<file path="config.mk">
export PLATFORM = ihp-sg13g2
export DESIGN_NAME = spi_flash_boot_loader
export DESIGN_NICKNAME = d
export VERILOG_FILES = /design/src/rtl/spi_flash_boot_loader.sv
export SDC_FILE = /design/constraint.sdc
export NUM_CORES = 1
export LEC_CHECK = 0
export BUFFER_PORTS_ARGS = -buffer_cell sg13g2_buf_2
export CELL_PAD_IN_SITES_DETAIL_PLACEMENT = 0
export CELL_PAD_IN_SITES_GLOBAL_PLACEMENT = 2
export CORE_UTILIZATION = 38
export DETAILED_ROUTE_END_ITERATION = 10
export PLACE_DENSITY_LB_ADDON = 0.1
export SETUP_SLACK_MARGIN = 0.05
export SYNTH_ARGS = -nofsm -noshare
export SYNTH_HDL_FRONTEND = slang
export SYNTH_SLANG_ARGS = --single-unit
</file>
<file path="constraint.sdc">
create_clock -name clk_i -period 1.96 [get_ports clk_i]
set_input_delay 0.294 -clock clk_i [delete_from_list [all_inputs] [get_ports clk_i]]
set_output_delay 0.294 -clock clk_i [all_outputs]
set_load 0.03 [all_outputs]
</file>
<file path="src/rtl/spi_flash_boot_loader.sv">
// Boot copier: SPI NOR READ (0x03, or FAST_READ 0x0B with SPI_BOOT_FAST_READ_EN) -> 32-bit LE words -> SRAM.
// Latency: first SCK rise CLK_DIV cycles after start_i; SCK period 2*CLK_DIV cycles.
// Backpressure: SCK parks low with CS held low until each SRAM write is acked.
module spi_flash_boot_loader #(
    parameter int unsigned CLK_DIV    = 2,
    parameter logic [23:0] FLASH_BASE = 24'h000000,
    parameter logic [31:0] MEM_BASE   = 32'h00000000,
    parameter int unsigned WORD_COUNT = 1024
) (
    input  logic        clk_i,
    input  logic        rst_i,
    input  logic        start_i,
    output logic        spi_sck_o,
    output logic        spi_cs_no,
    output logic        spi_mosi_o,
    input  logic        spi_miso_i,
    output logic        wp_no,
    output logic        hold_no,
    output logic        mem_req_o,
    output logic [31:0] mem_addr_o,
    output logic [31:0] mem_wdata_o,
    input  logic        mem_ack_i,
    output logic        busy_o,
    output logic        done_o
);

    localparam int IDX_W = $clog2(WORD_COUNT + 1);
    localparam int DIV_W = (CLK_DIV > 1) ? $clog2(CLK_DIV) : 1;
`ifdef SPI_BOOT_FAST_READ_EN
    localparam logic [7:0] READ_CMD = 8'h0B;
`else
    localparam logic [7:0] READ_CMD = 8'h03;
`endif

    typedef enum logic [2:0] {
        IDLE, CMD, ADDR, DATA, WRITE, FINISH, DONE
`ifdef SPI_BOOT_FAST_READ_EN
        , DUMMY
`endif
    } state_t;

    state_t             state_q, state_d;
    logic [DIV_W-1:0]   div_cnt;
    logic [5:0]         bit_cnt;
    logic [5:0]         field_len;
    logic [31:0]        tx_sh;
    logic [31:0]        word_q;
    logic [IDX_W-1:0]   word_idx;
    logic               shifting, tick, rise, fall, field_end, more_words, start_go;

    assign wp_no   = 1'b1;
    assign hold_no = 1'b1;

    always_comb begin
        state_d   = state_q;
        shifting  = 1'b0;
        field_len = 6'd32;
        case (state_q)
            CMD:   begin shifting = 1'b1; field_len = 6'd8;  end
            ADDR:  begin shifting = 1'b1; field_len = 6'd24; end
`ifdef SPI_BOOT_FAST_READ_EN
            DUMMY: begin shifting = 1'b1; field_len = 6'd8;  end
`endif
            DATA:  begin shifting = 1'b1; field_len = 6'd32; end
            default: ;
        endcase
        tick       = (32'(div_cnt) == CLK_DIV - 1);
        rise       = shifting && tick && !spi_sck_o;
        fall       = shifting && tick && spi_sck_o;
        field_end  = fall && (bit_cnt == field_len);
        more_words = (32'(word_idx) + 32'd1) < WORD_COUNT;
        start_go   = start_i && ((state_q == IDLE) || (state_q == DONE));
        case (state_q)
            IDLE, DONE: if (start_go) state_d = CMD;
            CMD:        if (field_end) state_d = ADDR;
`ifdef SPI_BOOT_FAST_READ_EN
            ADDR:       if (field_end) state_d = DUMMY;
            DUMMY:      if (field_end) state_d = DATA;
`else
            ADDR:       if (field_end) state_d = DATA;
`endif
            DATA:       if (field_end) state_d = WRITE;
            WRITE:      if (mem_req_o && mem_ack_i) state_d = more_words ? DATA : FINISH;
            FINISH:     if (tick) state_d = DONE;
            default:    state_d = IDLE;
        endcase
    end

    always_ff @(posedge clk_i) begin
        if (rst_i) state_q <= IDLE;
        else       state_q <= state_d;
    end

    always_ff @(posedge clk_i) begin
        if (rst_i) begin
            spi_cs_no   <= 1'b1;
            spi_sck_o   <= 1'b0;
            spi_mosi_o  <= 1'b0;
            mem_req_o   <= 1'b0;
            mem_addr_o  <= '0;
            mem_wdata_o <= '0;
            busy_o      <= 1'b0;
            done_o      <= 1'b0;
            div_cnt     <= '0;
            bit_cnt     <= '0;
            tx_sh       <= '0;
            word_q      <= '0;
            word_idx    <= '0;
        end else begin
            spi_cs_no <= (state_d == IDLE) || (state_d == FINISH) || (state_d == DONE);
            busy_o    <= !((state_d == IDLE) || (state_d == DONE));
            done_o    <= (state_d == DONE);
            // Divider runs while shifting and during the CS-high tail; parked at 0 otherwise.
            if (shifting || state_q == FINISH) div_cnt <= tick ? '0 : div_cnt + DIV_W'(1);
            else                               div_cnt <= '0;
            if (rise)      spi_sck_o <= 1'b1;
            else if (fall) spi_sck_o <= 1'b0;
            if (start_go) begin
                tx_sh      <= {READ_CMD, FLASH_BASE};
                spi_mosi_o <= READ_CMD[7];
                bit_cnt    <= '0;
                word_idx   <= '0;
            end else begin
                // Zero fill drains out as MOSI=0 through dummy and data phases.
                if (fall) begin
                    tx_sh      <= {tx_sh[30:0], 1'b0};
                    spi_mosi_o <= tx_sh[30];
                end
                if (field_end) bit_cnt <= '0;
                else if (rise) bit_cnt <= bit_cnt + 6'd1;
                if (rise && state_q == DATA)
                    word_q[{bit_cnt[4:3], ~bit_cnt[2:0]}] <= spi_miso_i;
                if (state_q == DATA && state_d == WRITE) begin
                    mem_req_o   <= 1'b1;
                    mem_addr_o  <= MEM_BASE + (32'(word_idx) << 2);
                    mem_wdata_o <= word_q;
                end
                if (state_q == WRITE && mem_req_o && mem_ack_i) begin
                    mem_req_o <= 1'b0;
                    word_idx  <= word_idx + IDX_W'(1);
                end
            end
        end
    end

endmodule

</file>
<file path="ihp-sg13g2_excerpts/config.mk">
# Some lines of ihp-sg13g2/config.mk
# The design's config.mk overrides what is set with ?=.
export DONT_USE_CELLS += \
sg13g2_lgcp_1 \
sg13g2_sighold \
sg13g2_slgcp_1 \
sg13g2_dfrbp_2
export CORE_MARGIN ?= 17.5
export PLACE_DENSITY ?= 0.65
export MIN_ROUTING_LAYER    ?= Metal2
export MAX_ROUTING_LAYER    ?= Metal5
</file>
<file path="ihp-sg13g2_excerpts/tech.lef">
# Some lines of ihp-sg13g2/lef/sg13g2_tech.lef
LAYER Metal1
  TYPE ROUTING ;
  DIRECTION HORIZONTAL ;
  PITCH 0.42 ;
  WIDTH 0.16 ;
END Metal1
LAYER Metal2
  TYPE ROUTING ;
  DIRECTION VERTICAL ;
  PITCH 0.48 ;
  WIDTH 0.20 ;
END Metal2
LAYER Metal3
  TYPE ROUTING ;
  DIRECTION HORIZONTAL ;
  PITCH 0.42 ;
  WIDTH 0.20 ;
END Metal3
LAYER Metal4
  TYPE ROUTING ;
  DIRECTION VERTICAL ;
  PITCH 0.48 ;
  WIDTH 0.20 ;
END Metal4
LAYER Metal5
  TYPE ROUTING ;
  DIRECTION HORIZONTAL ;
  PITCH 0.42 ;
  WIDTH 0.20 ;
END Metal5
# Some lines of ihp-sg13g2/lef/sg13g2_stdcell.lef
SITE CoreSite
  CLASS CORE ;
  SIZE 0.48 BY 3.78 ;
END CoreSite
</file>
<file path="ihp-sg13g2_excerpts/setRC.tcl">
# Some lines of ihp-sg13g2/setRC.tcl
# kohm/um and pF/um, for estimates until the routed wires are extracted.
set_layer_rc -layer Metal2 -resistance 2.53519E-03 -capacitance 1.69121E-04
set_layer_rc -layer Metal3 -resistance 1.54329E-03 -capacitance 1.82832E-04
set_layer_rc -layer Metal4 -resistance 6.31424E-04 -capacitance 1.66454E-04
set_layer_rc -layer Metal5 -resistance 6.84051E-04 -capacitance 8.57431E-05
set_wire_rc -signal -resistance 2.07259E-03 -capacitance 1.73072E-04
set_wire_rc -clock -resistance 2.48603E-03 -capacitance 1.44812E-04
</file>
<file path="ihp-sg13g2_excerpts/cells.lib">
/* Excerpt of the cell library that the flow read, with its values unchanged. Cells: for some kinds
   of gate, the type with the most instances after synthesis of the first run. It also covers part
   of the worst setup path after layout of the first run. Some of that path's arcs have their delay
   table, in full. Where several tables fit an arc's edges, the slowest sets its delay; tables that
   set no delay on this path are left out. The other tables are samples, cut to their first index
   points. Everything else is left out. */
/* ihp-sg13g2/lib/sg13g2_stdcell_typ_1p20V_25C.lib */
library (sg13g2_stdcell_typ_1p20V_25C) {
  delay_model : table_lookup;
  capacitive_load_unit (1,pf);
  leakage_power_unit : "1pW";
  time_unit : "1ns";
  voltage_unit : "1V";
  nom_temperature : 25;
  nom_voltage : 1.2;
  operating_conditions (sg13g2_stdcell_typ_1p20V_25C) {
    process : 1;
    temperature : 25;
    voltage : 1.2;
  }
  lu_table_template (TIMING_DELAY_7x7ds1) {
    variable_1 : input_net_transition;
    variable_2 : total_output_net_capacitance;
  }
  power_lut_template (passive_POWER_7x1ds1) {
    variable_1 : input_transition_time;
  }
  cell (sg13g2_a21oi_1) {
    area : 9.072;
    cell_leakage_power : 114.477;
    pin (Y) {
      direction : "output";
      function : "!((A1*A2)+B1)";
      max_capacitance : 0.3;
    }
    pin (A1) {
      direction : "input";
      capacitance : 0.00301392;
      rise_capacitance : 0.00298592;
      fall_capacitance : 0.00304192;
    }
    pin (A2) {
      direction : "input";
      capacitance : 0.00304949;
      rise_capacitance : 0.00309582;
      fall_capacitance : 0.00300316;
    }
    pin (B1) {
      direction : "input";
      capacitance : 0.00287829;
      rise_capacitance : 0.0029488;
      fall_capacitance : 0.00280779;
    }
  }
  cell (sg13g2_a221oi_1) {
    area : 14.5152;
    pin (Y) {
      direction : "output";
      function : "!((A1*A2)+(B1*B2)+C1)";
      max_capacitance : 0.3;
      timing () {
        related_pin : "A1";
        timing_sense : negative_unate;
        timing_type : combinational;
        when : "(A2 * !B1 * !B2 * !C1)";
        cell_fall (TIMING_DELAY_7x7ds1) {
          index_1 ("0.0186, 0.0966, 0.174, 0.3294, 0.6408, 1.263, 2.5074");
          index_2 ("0.001, 0.0234, 0.039, 0.0648, 0.108, 0.18, 0.3");
          values ( \
            "0.0513112, 0.151401, 0.216943, 0.323935, 0.502083, 0.797444, 1.28912", \
            "0.0874307, 0.193523, 0.25923, 0.36619, 0.54412, 0.839857, 1.33134", \
            "0.111719, 0.232021, 0.300224, 0.408135, 0.586031, 0.881494, 1.37388", \
            "0.147314, 0.294523, 0.372509, 0.488092, 0.669152, 0.964636, 1.45568", \
            "0.197578, 0.389442, 0.485829, 0.623048, 0.824796, 1.13196, 1.62447", \
            "0.264848, 0.524419, 0.650969, 0.827479, 1.07415, 1.42764, 1.95458", \
            "0.351872, 0.70733, 0.880998, 1.11602, 1.44133, 1.88687, 2.51316" \
          );
        }
      }
    }
    pin (A1) {
      direction : "input";
      capacitance : 0.00296655;
      rise_capacitance : 0.00294125;
      fall_capacitance : 0.00299185;
    }
    pin (A2) {
      direction : "input";
      capacitance : 0.00300247;
      rise_capacitance : 0.00305076;
      fall_capacitance : 0.00295419;
    }
    pin (B1) {
      direction : "input";
      capacitance : 0.00292453;
      rise_capacitance : 0.00291621;
      fall_capacitance : 0.00293285;
    }
    pin (B2) {
      direction : "input";
      capacitance : 0.00302059;
      rise_capacitance : 0.00308525;
      fall_capacitance : 0.00295594;
    }
    pin (C1) {
      direction : "input";
      capacitance : 0.0028559;
      rise_capacitance : 0.00293337;
      fall_capacitance : 0.00277843;
    }
  }
  cell (sg13g2_and2_1) {
    area : 9.072;
    pin (X) {
      direction : "output";
      function : "(A*B)";
      max_capacitance : 0.3;
      timing () {
        related_pin : "B";
        timing_sense : positive_unate;
        timing_type : combinational;
        cell_rise (TIMING_DELAY_7x7ds1) {
          index_1 ("0.0186, 0.0966, 0.174, 0.3294, 0.6408, 1.263, 2.5074");
          index_2 ("0.001, 0.0234, 0.039, 0.0648, 0.108, 0.18, 0.3");
          values ( \
            "0.0708644, 0.139707, 0.183297, 0.254913, 0.374553, 0.573992, 0.906072", \
            "0.101782, 0.171414, 0.21506, 0.286705, 0.406499, 0.60576, 0.938076", \
            "0.12286, 0.19369, 0.237393, 0.309169, 0.428788, 0.628273, 0.960245", \
            "0.153264, 0.226618, 0.270243, 0.341977, 0.461873, 0.661303, 0.993491", \
            "0.194895, 0.275986, 0.319144, 0.390797, 0.510158, 0.709518, 1.04161", \
            "0.249501, 0.343695, 0.388548, 0.460117, 0.57928, 0.778562, 1.11102", \
            "0.321032, 0.436225, 0.485923, 0.559083, 0.679413, 0.879465, 1.2122" \
          );
        }
      }
    }
    pin (A) {
      direction : "input";
      capacitance : 0.00254256;
      rise_capacitance : 0.00254437;
      fall_capacitance : 0.00254074;
    }
    pin (B) {
      direction : "input";
      capacitance : 0.00253612;
      rise_capacitance : 0.0025895;
      fall_capacitance : 0.00248274;
    }
  }
  cell (sg13g2_buf_1) {
    area : 7.2576;
    cell_leakage_power : 110.317;
    pin (X) {
      direction : "output";
      function : "A";
      max_capacitance : 0.3;
      timing () {
        related_pin : "A";
        timing_sense : positive_unate;
        timing_type : combinational;
        cell_rise (TIMING_DELAY_7x7ds1) {
          index_1 ("0.0186, 0.0966, 0.174, 0.3294, 0.6408, 1.263, 2.5074");
          index_2 ("0.001, 0.0234, 0.039, 0.0648, 0.108, 0.18, 0.3");
          values ( \
            "0.0497009, 0.115315, 0.158891, 0.230819, 0.350969, 0.551218, 0.884669", \
            "0.0829743, 0.149228, 0.192875, 0.26469, 0.385024, 0.585176, 0.91895", \
            "0.103788, 0.170779, 0.214343, 0.286279, 0.406452, 0.606907, 0.940268", \
            "0.132908, 0.202704, 0.246186, 0.317797, 0.437829, 0.63809, 0.971759", \
            "0.172056, 0.249008, 0.292117, 0.363637, 0.483223, 0.683356, 1.01661", \
            "0.224761, 0.315172, 0.358203, 0.429152, 0.5489, 0.747993, 1.08054", \
            "0.295565, 0.406667, 0.45348, 0.525325, 0.64542, 0.845755, 1.1786" \
          );
        }
      }
    }
    pin (A) {
      direction : "input";
      capacitance : 0.00226339;
      rise_capacitance : 0.00229273;
      fall_capacitance : 0.00223405;
    }
  }
  cell (sg13g2_dfrbpq_1) {
    area : 48.9888;
    cell_leakage_power : 510.516;
    pin (Q) {
      direction : "output";
      function : "IQ";
      max_capacitance : 0.3;
    }
    pin (CLK) {
      direction : "input";
      capacitance : 0.00276968;
      rise_capacitance : 0.00296935;
      fall_capacitance : 0.00253673;
      internal_power () {
        rise_power (passive_POWER_7x1ds1) {
          index_1 ("0.0186, 0.0966");
          values ( \
            "0.0110468, 0.0106605" \
          );
        }
      }
    }
    pin (D) {
      direction : "input";
      capacitance : 0.00141962;
      rise_capacitance : 0.00140953;
      fall_capacitance : 0.00142972;
    }
    pin (RESET_B) {
      direction : "input";
      capacitance : 0.00508666;
      rise_capacitance : 0.00509659;
      fall_capacitance : 0.00507838;
    }
    ff (IQ,IQN) {
      clear : "RESET_B'";
      clocked_on : "CLK";
      next_state : "D";
    }
  }
  cell (sg13g2_nand2_1) {
    area : 7.2576;
    cell_leakage_power : 81.2456;
    pin (Y) {
      direction : "output";
      function : "!(A*B)";
      max_capacitance : 0.3;
    }
    pin (A) {
      direction : "input";
      capacitance : 0.00288593;
      rise_capacitance : 0.00292764;
      fall_capacitance : 0.00284422;
    }
    pin (B) {
      direction : "input";
      capacitance : 0.00297812;
      rise_capacitance : 0.00309603;
      fall_capacitance : 0.0028602;
    }
  }
  cell (sg13g2_nor2_1) {
    area : 7.2576;
    cell_leakage_power : 82.9235;
    pin (Y) {
      direction : "output";
      function : "!(A+B)";
      max_capacitance : 0.3;
    }
    pin (A) {
      direction : "input";
      capacitance : 0.00304068;
      rise_capacitance : 0.00301218;
      fall_capacitance : 0.00306918;
    }
    pin (B) {
      direction : "input";
      capacitance : 0.00291906;
      rise_capacitance : 0.00299277;
      fall_capacitance : 0.00284534;
    }
  }
}
</file>
======== Use of the excerpt's cells after synthesis of the first run ========
cells by type
  cell                           number  area (um2)
  nand2_1                        133     965.3
  dfrbpq_1                       109     5339.8
  a21oi_1                        73      662.3
  buf_1                          51      370.1
  nor2_1                         38      275.8
  and2_1                         10      90.7
  a221oi_1                       3       43.5
  types not in the excerpt (27)  175     1994.0
  all cells                      592     9741.5

======== Worst setup path after layout of the first run, arc by arc ========
Loads are pin plus wire capacitance. Wire resistance can move a delay away from a plain table lookup.
start of the path
  path kind ............................... reg-to-reg
  launch clock arrival .................... 0.2981 ns
arc by arc
  cell      timing arc  edge in and out  wire delay to the input (ns)  input transition (ns)  fanout  output load (pF)  arc delay (ns)
  dfrbpq_1  CLK -> Q    rise -> fall     0.0000                        0.0314                 8       0.0423            0.2569
  nor2_1    B -> Y      fall -> rise     0.0004                        0.1344                 4       0.0241            0.2235
  and2_1    B -> X      rise -> rise     0.0000                        0.2166                 1       0.0064            0.1485
  a221oi_1  A1 -> Y     rise -> fall     0.0001                        0.0426                 4       0.0167            0.1337
  nor3_2    A -> Y      fall -> rise     0.0000                        0.1365                 3       0.0216            0.1972
  buf_2     A -> X      rise -> rise     0.0002                        0.1742                 8       0.0634            0.2131
  buf_1     A -> X      rise -> rise     0.0008                        0.1363                 8       0.0378            0.2001
  nand2_1   B -> Y      rise -> fall     0.0010                        0.1599                 1       0.0086            0.1117
  a21oi_1   A2 -> Y     fall -> rise     0.0001                        0.0737                 1       0.0022            0.0818
at the end point
  arrival time ............................ 1.8672 ns
  data required time ...................... 2.1342 ns
  path slack .............................. 0.2670 ns

==> results.md, run 1 <==
- Status: finished, violations left
- Failing checks: max-fanout violations
- DR pass1 iterations: 6
- CTS buffer count: 17
- Port Buffers: 53
- Core Area: around 0.025 mm2
- CTS H-Tree Depth: 4
- DP HPWL: 13,210 um
- Vias in the first global route: around 4,200
- Crit end category: register
- Die height: ~200 um
- Horiz. Die Dim: ~200 um
- Vias: 3,989
- Clock-pin slew on the worst setup and hold paths: ~30 ps
- FP Rows: 41
- Grt Metal2 use: 15.25%
- Max cap viols: 0
- CP startpoint kind: register
- Largest net degree at the start of global routing: 17
- RSZ-0062 raised after global routing: no
- Most frequent cells in the layout: nand2_1, tiehi, dfrbpq_1
- Ys flop type: dfrbpq_1
- Final worst setup slack: between 200 and 300 ps
- GRT overflow: 0
- N_diodes: 0
- WP data arrival: ~1900 ps
- Layout area overhead: 20.47%
- Die Footprint: around 0.038 mm2
- Skew-Pair Late Insertion Delay: ~300 ps
- VDD IR max: ~7.4 mV
- Pre-CTS WS: around 57 ps
- Final worst-path cycle share: 86.38%
- Initial antenna violation count: 0
- I/O pin count: 77
- Drt initial violations: about 130
- Count of state elements after synthesis: around 110
- Count of final setup violators: 0
- Routed length on Metal2: 9118 um
- Setup Skew: roughly 3.7 ps
- CP required: approximately 2100 ps
- CTS sink cnt: roughly 110
- Fill count: approximately 1,500
- Max-fanout violation count: 1
- Final Max Tran Viols: 0
- Synth Warn #: 1
- Metal3 global-route usage: roughly a tenth
- Cell count after synthesis: approximately 590
- Tap cells: 0
- Fin. Hold Viols: 0
- Wire length per cell: ~22 um
- GRT Resource Usage Total: around 6.2%
- Slew HR: a little over four fifths
- Pwr dens: about 430 mW/mm2
- Measured slew at the worst slew-check pin: about 390 ps
- Commonest non-fill, non-tap cell in the layout: nand2_1
- Final ANT Viol Nets: 0
- Mean Syn Cell Area: 16.46 um2
- DR DRC count: 0
- Metal4 wire length: about 230 um
- Max clock buf depth: 2
- Global-route wire length before repair: about 27,000 um
- Via-per-instance ratio: 5.121
- LEAKAGE: about 0.86 uW
- Setup CP Type: reg2reg
- Post-Syn Area: slightly below 0.01 mm2
- Initial core utilization: roughly 40%
- Hold buffers post-CTS: 0
- GP Congestion: approximately 0.55
- Wirelength, routed: 17,010 um
- CTS tree: done
- Fmax achieved: 590.7 MHz
- CP Max Fanout: 8
- Fraction of layout cells with a size suffix above 1: 12.20%
- Global-route Metal4 utilization: 0%
- Worst hold path type: in2reg
- Root Driver: buf_8
- Most used routing layer: Metal2
- Post-synthesis sequential area ratio: a little over half
- Final net count: 783
- Final setup TNS: 0 ps
- Min cycle time layout: 1693 ps
- DR WL Metal3: about 7700 um
- Synth unique cells: 34
[synth_stat cells (3+ instances only)]
master    instances  area (um2)
nand3b_1          3       38.10
nand2b_1         11       99.79
buf_2            12       108.9
mux2_1           13       235.9
nand4_1          11       119.8
dfrbpq_1        109        5340
buf_4             4       58.06
o21ai_1          20       181.4
nand3_1          17       154.2
nor2_1           38       275.8
buf_1            51       370.1
nor3_2            4       65.32
inv_1             5       27.22
a221oi_1          3       43.55
nand2_1         133       965.3
xor2_1            8       116.1
nor2b_1          21       190.5
and2_1           10       90.72
xnor2_1          11       159.7
a21oi_1          73       662.3
nor3_1           11       99.79
buf_8             3       70.76
nor2b_2           3       38.10
nand2_2           4       43.55
[state kept, by name, summed over array words and instances, names as in the netlist]
| register | flops |
|---|---|
| word_idx | 11 |
| done_o | 1 |
| mem_req_o | 1 |
| spi_cs_no | 1 |
| bit_cnt | 6 |
| mem_wdata_o | 32 |
| mem_addr_o | 11 |
| spi_sck_o | 1 |
| div_cnt | 1 |
| word_q | 32 |
| busy_o | 1 |
| spi_mosi_o | 1 |
| state_q | 3 |
| tx_sh | 7 |
[metrics by stage]
| stage | total power [uW] | util, % | cell area (um2) | hold slack [ps] | std cells |
|---|---|---|---|---|---|
| 6_report | 5025 | 47.37 | 11740 | 187.6 | 779 |
| 3_3_place_gp | 3193 | 44.09 | 10920 | 279.6 | 754 |
| 2_1_floorplan | 3173 | - | 10690 | 273.2 | 722 |
| 5_1_grt | 5171 | 47.37 | 11740 | 191.0 | 779 |
| 3_5_place_dp | 3194 | 44.09 | 10920 | 286.3 | 754 |
| 4_1_cts | 5068 | 47.21 | 11700 | 193.9 | 774 |
[power by group]
part | internal, uW | switching, uW
combinational | 27.6 | 110
clock | 1230 | 628
sequential | 3020 | 7.00
[cells by family (layout without fill, tap and decap cells)]
| logic type | count (synthesis) | in the layout | synth area share [%] |
|---|---|---|---|
| flip-flops | 109 | 109 | 54.81 |
| buffers and inverters | 75 | 132 | 6.519 |
| multiplexers | 13 | 13 | 2.421 |
| XOR/XNOR | 19 | 19 | 2.831 |
| AND/OR/NAND/NOR | 277 | 277 | 24.03 |
| other | 2 | 132 | 0.1490 |
| AO/OA/AOI/OAI | 97 | 97 | 9.238 |
[final timing paths]
kind / end / start / depth (start not counted) / slack, ps
max: mem_wdata_o[4] / bit_cnt[4] / 8 / 270
min: tx_sh[25] / rst_i / 2 / 190
max reg2reg: mem_wdata_o[4] / bit_cnt[4] / 8 / 270
min reg2reg: mem_wdata_o[12] / mem_wdata_o[12] / 2 / 290
[routing by layer]
| layer | vias up | part of all wire, % |
|---|---|---|
| Metal2 | 1696 | 54 |
| Metal3 | 33 | 45 |
| Metal1 | 2260 | - |
| Metal5 | - | 0 |
| Metal4 | 0 | 1.3 |
[timing repair]
| item | CTS | global route |
|---|---|---|
| setup buffers | 0 | 5 |
| endpoints found under the setup margin | 1 | 39 |
| hold endpoints to repair | 0 | 0 |
| pin swaps | 0 | 2 |
| gates resized for setup | 1 | 1 |
[worst max-delay path: stages (launching register included)]
cell and delay [ps]:
dfrbpq_1 260, nor2_1 220, and2_1 150, a221oi_1 130, nor3_2 200, buf_2 210, buf_1 200, nand2_1 110
a21oi_1 80
[final cells by class]
class | count | area, um2 | share of cell area, %
Sequential cell | 109 | 5340 | 45.50
Multi-Input combinational cell | 406 | 3759 | 32.03
Tie cell | 132 | 958.0 | 8.163
Timing Repair Buffer | 107 | 885.4 | 7.545
Clock buffer | 17 | 749.3 | 6.385
Inverter | 5 | 27.22 | 0.2319
Clock inverter | 3 | 16.33 | 0.1391
Power figures use the tool's default switching activity.
==> run 2, diff against run 1 <==
- CORE_ASPECT_RATIO: not set -> 1.25
==> results.md, run 2 (synthesis gave the netlist of run 1 again) <==
- R2R cell count: 8 (unchanged)
- VDD IR max: 4.703 mV (-36%)
- LEAKAGE: 0.8572 uW (about the same)
- Multi-input gate area: 0.003759 mm2 (unchanged)
- Layout area overhead: 20.67%
- Skew-Pair Late Insertion Delay: 300 ps (about the same)
- FP Rows: 46 (+12%)
- N_diodes: 0 (unchanged)
- Global-route wire length before repair: 27,450 um (+0.26%)
- Max cap viols: 0 (unchanged)
- DP HPWL: 13,470 um (+1.9%)
- Setup Skew: 7.157 ps (+3.422 ps)
- RR Startpoint: state_q[0]
- GP Congestion: 0.5406 (-0.95%)
- Pwr dens: 428.3 mW/mm2 (about the same)
- Pre-CTS WS: 202.5 ps (+145.4 ps)
- Wire length per cell: 22.10 um (+1.2%)
- WP data arrival: 1930 ps (+60 ps)
- DR pass1 iterations: 6 (unchanged)
- Max-fanout violation count: 1 (unchanged)
- Via-per-instance ratio: 5.172 (+1.0%)
- Fin area: 0.01176 mm2 (+0.17%)
- Crit. Startpoint: state_q[0]
- Final ANT Viol Nets: 0 (unchanged)
- Vias in the first global route: 4,277 (+0.90%)
- I/O pin count: 77 (unchanged)
- CTS H-Tree Depth: 4 (unchanged)
- Initial antenna violation count: 0 (unchanged)
- Fraction of layout cells with a size suffix above 1: 12.05% (-0.14 points)
- Measured slew at the worst slew-check pin: 354.6 ps (-30.57 ps)
- CTS sink cnt: 109 (unchanged)
- Min cycle time layout: 1753 ps (+60.45 ps)
- Final worst-path cycle share: 89.46% (+3.1 points)
- CP peak stage delay: 310 ps (+50 ps)
- Final net count: 784 (+0.13%)
- Root Driver: buf_8
- CP startpoint kind: register
- Crit end category: register
- Die Footprint: 0.03814 mm2 (+0.18%)
- Failing checks: max-fanout violations
- Worst hold path type: in2reg
- Register area: 0.005340 mm2 (unchanged)
- Post-Place Cells: 756 (+0.27%)
- Final Max Tran Viols: 0 (unchanged)
- Clock-pin slew on the worst setup and hold paths: 30 ps (about the same)
- Worst-path cell chain: buf_2 > nor2_2 > nor3_1 > nand3_1 > or4_1 > a221oi_1 > a21o_1 > nand3b_1
- Max clock buf depth: 2 (unchanged)
- Port Buffers: 53 (unchanged)
- Setup CP Type: reg2reg
- Tap cells: 0 (unchanged)
- Fill count: 1,502 (unchanged)
- Worst r2r dst: spi_cs_no
- CP required: 2140 ps (about the same)
- CTS tree: done
- CP Max Fanout: 8 (unchanged)
- Initial core utilization: 39.30% (about the same)
- GRT overflow: 0 (unchanged)
- Slew HR: 85.86% (+1.2 points)
- Final cell count without fillers: 780 (+0.13%)
- Status: finished, violations left
- DR DRC count: 0 (unchanged)
- CTS buffer count: 17 (unchanged)
- Dpl cell area: 0.01095 mm2 (+0.27%)
- Fin. Hold Viols: 0 (unchanged)
- Crit path capture: spi_cs_no
- Total Power: 5035 uW (+0.19%)
- R2r setup slk: 210 ps (-60 ps)
- Horiz. Die Dim: 178.2 um (-8.7%)
- Core Area: 0.02479 mm2 (about the same)
- Regs by FF count: mem_wdata_o: 32 flops, word_q: 32 flops
- RSZ-0062 raised after global routing: no
- Most frequent cells in the layout: nand2_1, tiehi, dfrbpq_1
- Fmax achieved: 570.3 MHz (-3.4%)
- Count of final setup violators: 0 (unchanged)
- Drt initial violations: 157 (+23%)
- GRT Resource Usage Total: 6.267% (+0.084 points)
- Commonest non-fill, non-tap cell in the layout: nand2_1
- Crit-path slowest cell: a221oi_1
- Final worst setup slack: 206.6 ps (-60.45 ps)
- Wirelength, routed: 17,240 um (+1.4%)
- Final setup TNS: 0 ps (unchanged)
- Largest net degree at the start of global routing: 17 (unchanged)
- Vias: 4,034 (+1.1%)
- Die height: 214.0 um (+9.7%)
-- run 2: cell types whose count changed in the layout (fill, tap and decap cells not counted), sizes merged --
cell and change:
buf +1
-- run 2: worst min-delay path by stage --
stage	startpoint	to	slack [ps]	depth (start not counted)
6_report	rst_i	spi_sck_o	180	2
3_5_place_dp	mem_wdata_o[26]	mem_wdata_o[26]	290	2
3_3_place_gp	mem_wdata_o[13]	mem_wdata_o[13]	280	2
4_1_cts	rst_i	spi_sck_o	170	2
2_1_floorplan	tx_sh[26]	tx_sh[27]	270	2
5_1_grt	rst_i	div_cnt	170	2
-- run 2: layer usage --
layer / routed length [um] / global-route usage [%]
Metal3: 7405 / 9.697
Metal4: 130 / 0
Metal5: 0 / 0
Metal2: 9702 / 15.98
-- run 2: per-stage QoR --
| stage | utilization [%] | hold slack [ps] |
|---|---|---|
| 4_1_cts | 47.27 | 168.4 |
| 6_report | 47.42 | 182.5 |
| 3_3_place_gp | 44.18 | 281.2 |
| 2_1_floorplan | - | 273.2 |
| 5_1_grt | 47.42 | 169.5 |
| 3_5_place_dp | 44.18 | 286.3 |
-- run 2: area by class of cell --
type                            count  share of cell area [%]
Multi-Input combinational cell    406                   31.98
Clock buffer                       17                   6.374
Sequential cell                   109                   45.42
Clock inverter                      3                  0.1389
Inverter                            5                  0.2315
Tie cell                          132                   8.149
Timing Repair Buffer              108                   7.702
-- run 2: where the power goes --
| part | switching [uW] | internal (uW) | total, uW |
|---|---|---|---|
| Clock | 640 | 1230 | 1870 |
| Combinational | 109 | 27.3 | 137 |
| Sequential | 6.97 | 3020 | 3030 |
| Total | 756 | 4280 | 5030 |
-- run 2: timing repair --
item,in CTS,in global routing
hold buffers,0,0
resized for setup,0,1
setup buffers,0,4
endpoints found under the setup margin,0,22
endpoints found under the hold margin,0,0
-- run 2: critical path, delay by kind of cell, from the launching register on --
family          cells  cell delay (ps)
compound gates      2              500
buf+inv             1              140
flops               1              260
simple gates        5              740
==> run 3, diff against run 2 <==
- PLACE_DENSITY_LB_ADDON: 0.1 -> 0.15
==> results.md, run 3 (synthesis gave the netlist of run 1 again) <==
- Max-fanout violation count: 1 (unchanged)
- Final Max Tran Viols: 0 (unchanged)
- Vias in the first global route: 4,331 (+1.3%)
- GRT overflow: 0 (unchanged)
- CTS H-Tree Depth: 4 (unchanged)
- CP required: 2140 ps (about the same)
- CTS sink cnt: 109 (unchanged)
- Delay-heaviest family, CP: simple AND/OR/NAND/NOR gates
- Initial antenna violation count: 0 (unchanged)
- Worst r2r dst: spi_cs_no
- CTS tree: done
- Largest net degree at the start of global routing: 17 (unchanged)
- Crit-path slowest cell: dfrbpq_1
- GRT Resource Usage Total: 6.210% (-0.057 points)
- Die height: 214.0 um (unchanged)
- Hold depth: 2 (unchanged)
- Vias: 4,075 (+1.0%)
- VDD IR max: 7.135 mV (+52%)
- RR Startpoint: state_q[0]
- CP bufs+invs: 3 (+2)
- Worst hold path type: in2reg
- Horiz. Die Dim: 178.2 um (unchanged)
- Failing checks: max-fanout violations
- Final worst-path cycle share: 86.87% (-2.6 points)
- Fmax achieved: 587.3 MHz (+3.0%)
- FP Rows: 46 (unchanged)
- Min cycle time layout: 1703 ps (-50.72 ps)
- Layout area overhead: 20.86%
- Pwr dens: 426.5 mW/mm2 (-0.42%)
- Min-delay src: rst_i
- Cell mode on critical path: buf_1
- Die Footprint: 0.03814 mm2 (unchanged)
- WP data arrival: 1880 ps (-50 ps)
- Pre-CTS WS: 191.5 ps (-10.98 ps)
- Root Driver: buf_8
- GP Congestion: 0.5254 (-2.8%)
- Commonest non-fill, non-tap cell in the layout: nand2_1
- Initial core utilization: 39.30% (unchanged)
- Max clock buf depth: 2 (unchanged)
- Measured slew at the worst slew-check pin: 375.4 ps (+20.79 ps)
- Worst-path cell chain: buf_1 > nor2_2 > nor3_1 > nand3_1 > buf_1 > or4_1 > a221oi_1 > buf_2 > a21o_1 > nand3b_1
- Setup Skew: 6.158 ps (-0.9990 ps)
- Clock-pin slew on the worst setup and hold paths: 30 ps (about the same)
- Port Buffers: 53 (unchanged)
- LEAKAGE: 0.8610 uW (+0.44%)
- Tap cells: 0 (unchanged)
- Drt initial violations: 149 (-5.1%)
- R2R cell count: 10 (+2)
- Setup CP Type: reg2reg
- Via-per-instance ratio: 5.211 (+0.76%)
- CP startpoint kind: register
- DR DRC count: 0 (unchanged)
- Status: finished, violations left
- Fin. Hold Viols: 0 (unchanged)
- Final ANT Viol Nets: 0 (unchanged)
- Most frequent cells in the layout: nand2_1, tiehi, dfrbpq_1
- CTS buffer count: 17 (unchanged)
- R2r setup slk: 260 ps (+50 ps)
- Crit end category: register
- Worst hold slack: 162.2 ps (-20.30 ps)
- CP peak stage delay: 250 ps (-60 ps)
- Wire length per cell: 21.98 um (-0.57%)
- Core Area: 0.02479 mm2 (unchanged)
- N_diodes: 0 (unchanged)
- RSZ-0062 raised after global routing: no
- CP Max Fanout: 8 (unchanged)
- Final worst setup slack: 257.3 ps (+50.72 ps)
- Crit. Startpoint: state_q[0]
- DP HPWL: 13,540 um (+0.50%)
- Slew HR: 85.03% (-0.83 points)
- Wirelength, routed: 17,190 um (-0.31%)
- Final net count: 786 (+0.26%)
- Regs by FF count: mem_wdata_o: 32 flops, word_q: 32 flops
- Fraction of layout cells with a size suffix above 1: 11.89% (-0.16 points)
- Count of final setup violators: 0 (unchanged)
- DR pass1 iterations: 4 (-2)
- I/O pin count: 77 (unchanged)
- Skew-Pair Late Insertion Delay: 300 ps (about the same)
- Max cap viols: 0 (unchanged)
- Final setup TNS: 0 ps (unchanged)
- Global-route wire length before repair: 27,280 um (-0.60%)
- Hold Path End: tx_sh[25]
run 3: changes by cell type in the layout (fill, tap and decap cells not counted):
cell and change:
nor3_1 +1, and4_1 -1, buf_2 -3, buf_1 +3
nor3_2 -1, buf_4 +2, and4_2 +1
run 3: worst max path at each step:
stage	endpoint	slack (ps)	cells past startpoint
2_1_floorplan	word_q[31]	470	10
4_1_cts	spi_cs_no	170	8
5_1_grt	mem_addr_o[10]	60	10
6_report	spi_cs_no	260	10
3_5_place_dp	spi_cs_no	190	8
3_3_place_gp	spi_cs_no	250	8
run 3: per-layer routing:
layer | vias to the layer above | GRT usage [%] | wire (um)
Metal1 | 2263 | - | -
Metal2 | 1777 | 15.60 | 9675
Metal3 | 35 | 9.798 | 7362
Metal4 | 0 | 0 | 147
Metal5 | - | 0 | 0
run 3: layout make-up:
class                           instances  area (um2)
Clock buffer                           17       749.3
Clock inverter                          3       16.33
Fill cell                            1477       13010
Inverter                                5       27.22
Multi-Input combinational cell        406        3754
Sequential cell                       109        5340
Tie cell                              132       958.0
Timing Repair Buffer                  110       929.0
run 3: power breakdown:
group / internal [uW] / switching, uW / total (uW)
registers: 3020 / 6.38 / 3030
clock network: 1230 / 627 / 1850
logic: 27.4 / 109 / 136
run 3: stage by stage:
step | util, % | area [um2] | total power [uW] | instances
floorplan | - | 10690 | 3173 | 722
global placement | 44.25 | 10970 | 3191 | 758
detailed placement | 44.25 | 10970 | 3192 | 758
CTS | 47.34 | 11740 | 5072 | 778
global route | 47.50 | 11770 | 5176 | 782
finish | 47.50 | 11770 | 5021 | 782
run 3: worst register-to-register path, stage by stage, from the launching register on:
cell	delay, ps
dfrbpq_1	250
buf_1	160
nor2_2	110
nor3_1	150
nand3_1	140
buf_1	120
or4_1	190
a221oi_1	150
buf_2	140
a21o_1	110
nand3b_1	70
run 3: what timing repair did:
item	in CTS	in global routing
hold buffers	0	0
setup buffers	0	4
setup endpoints to repair	0	23
resized for setup	0	2
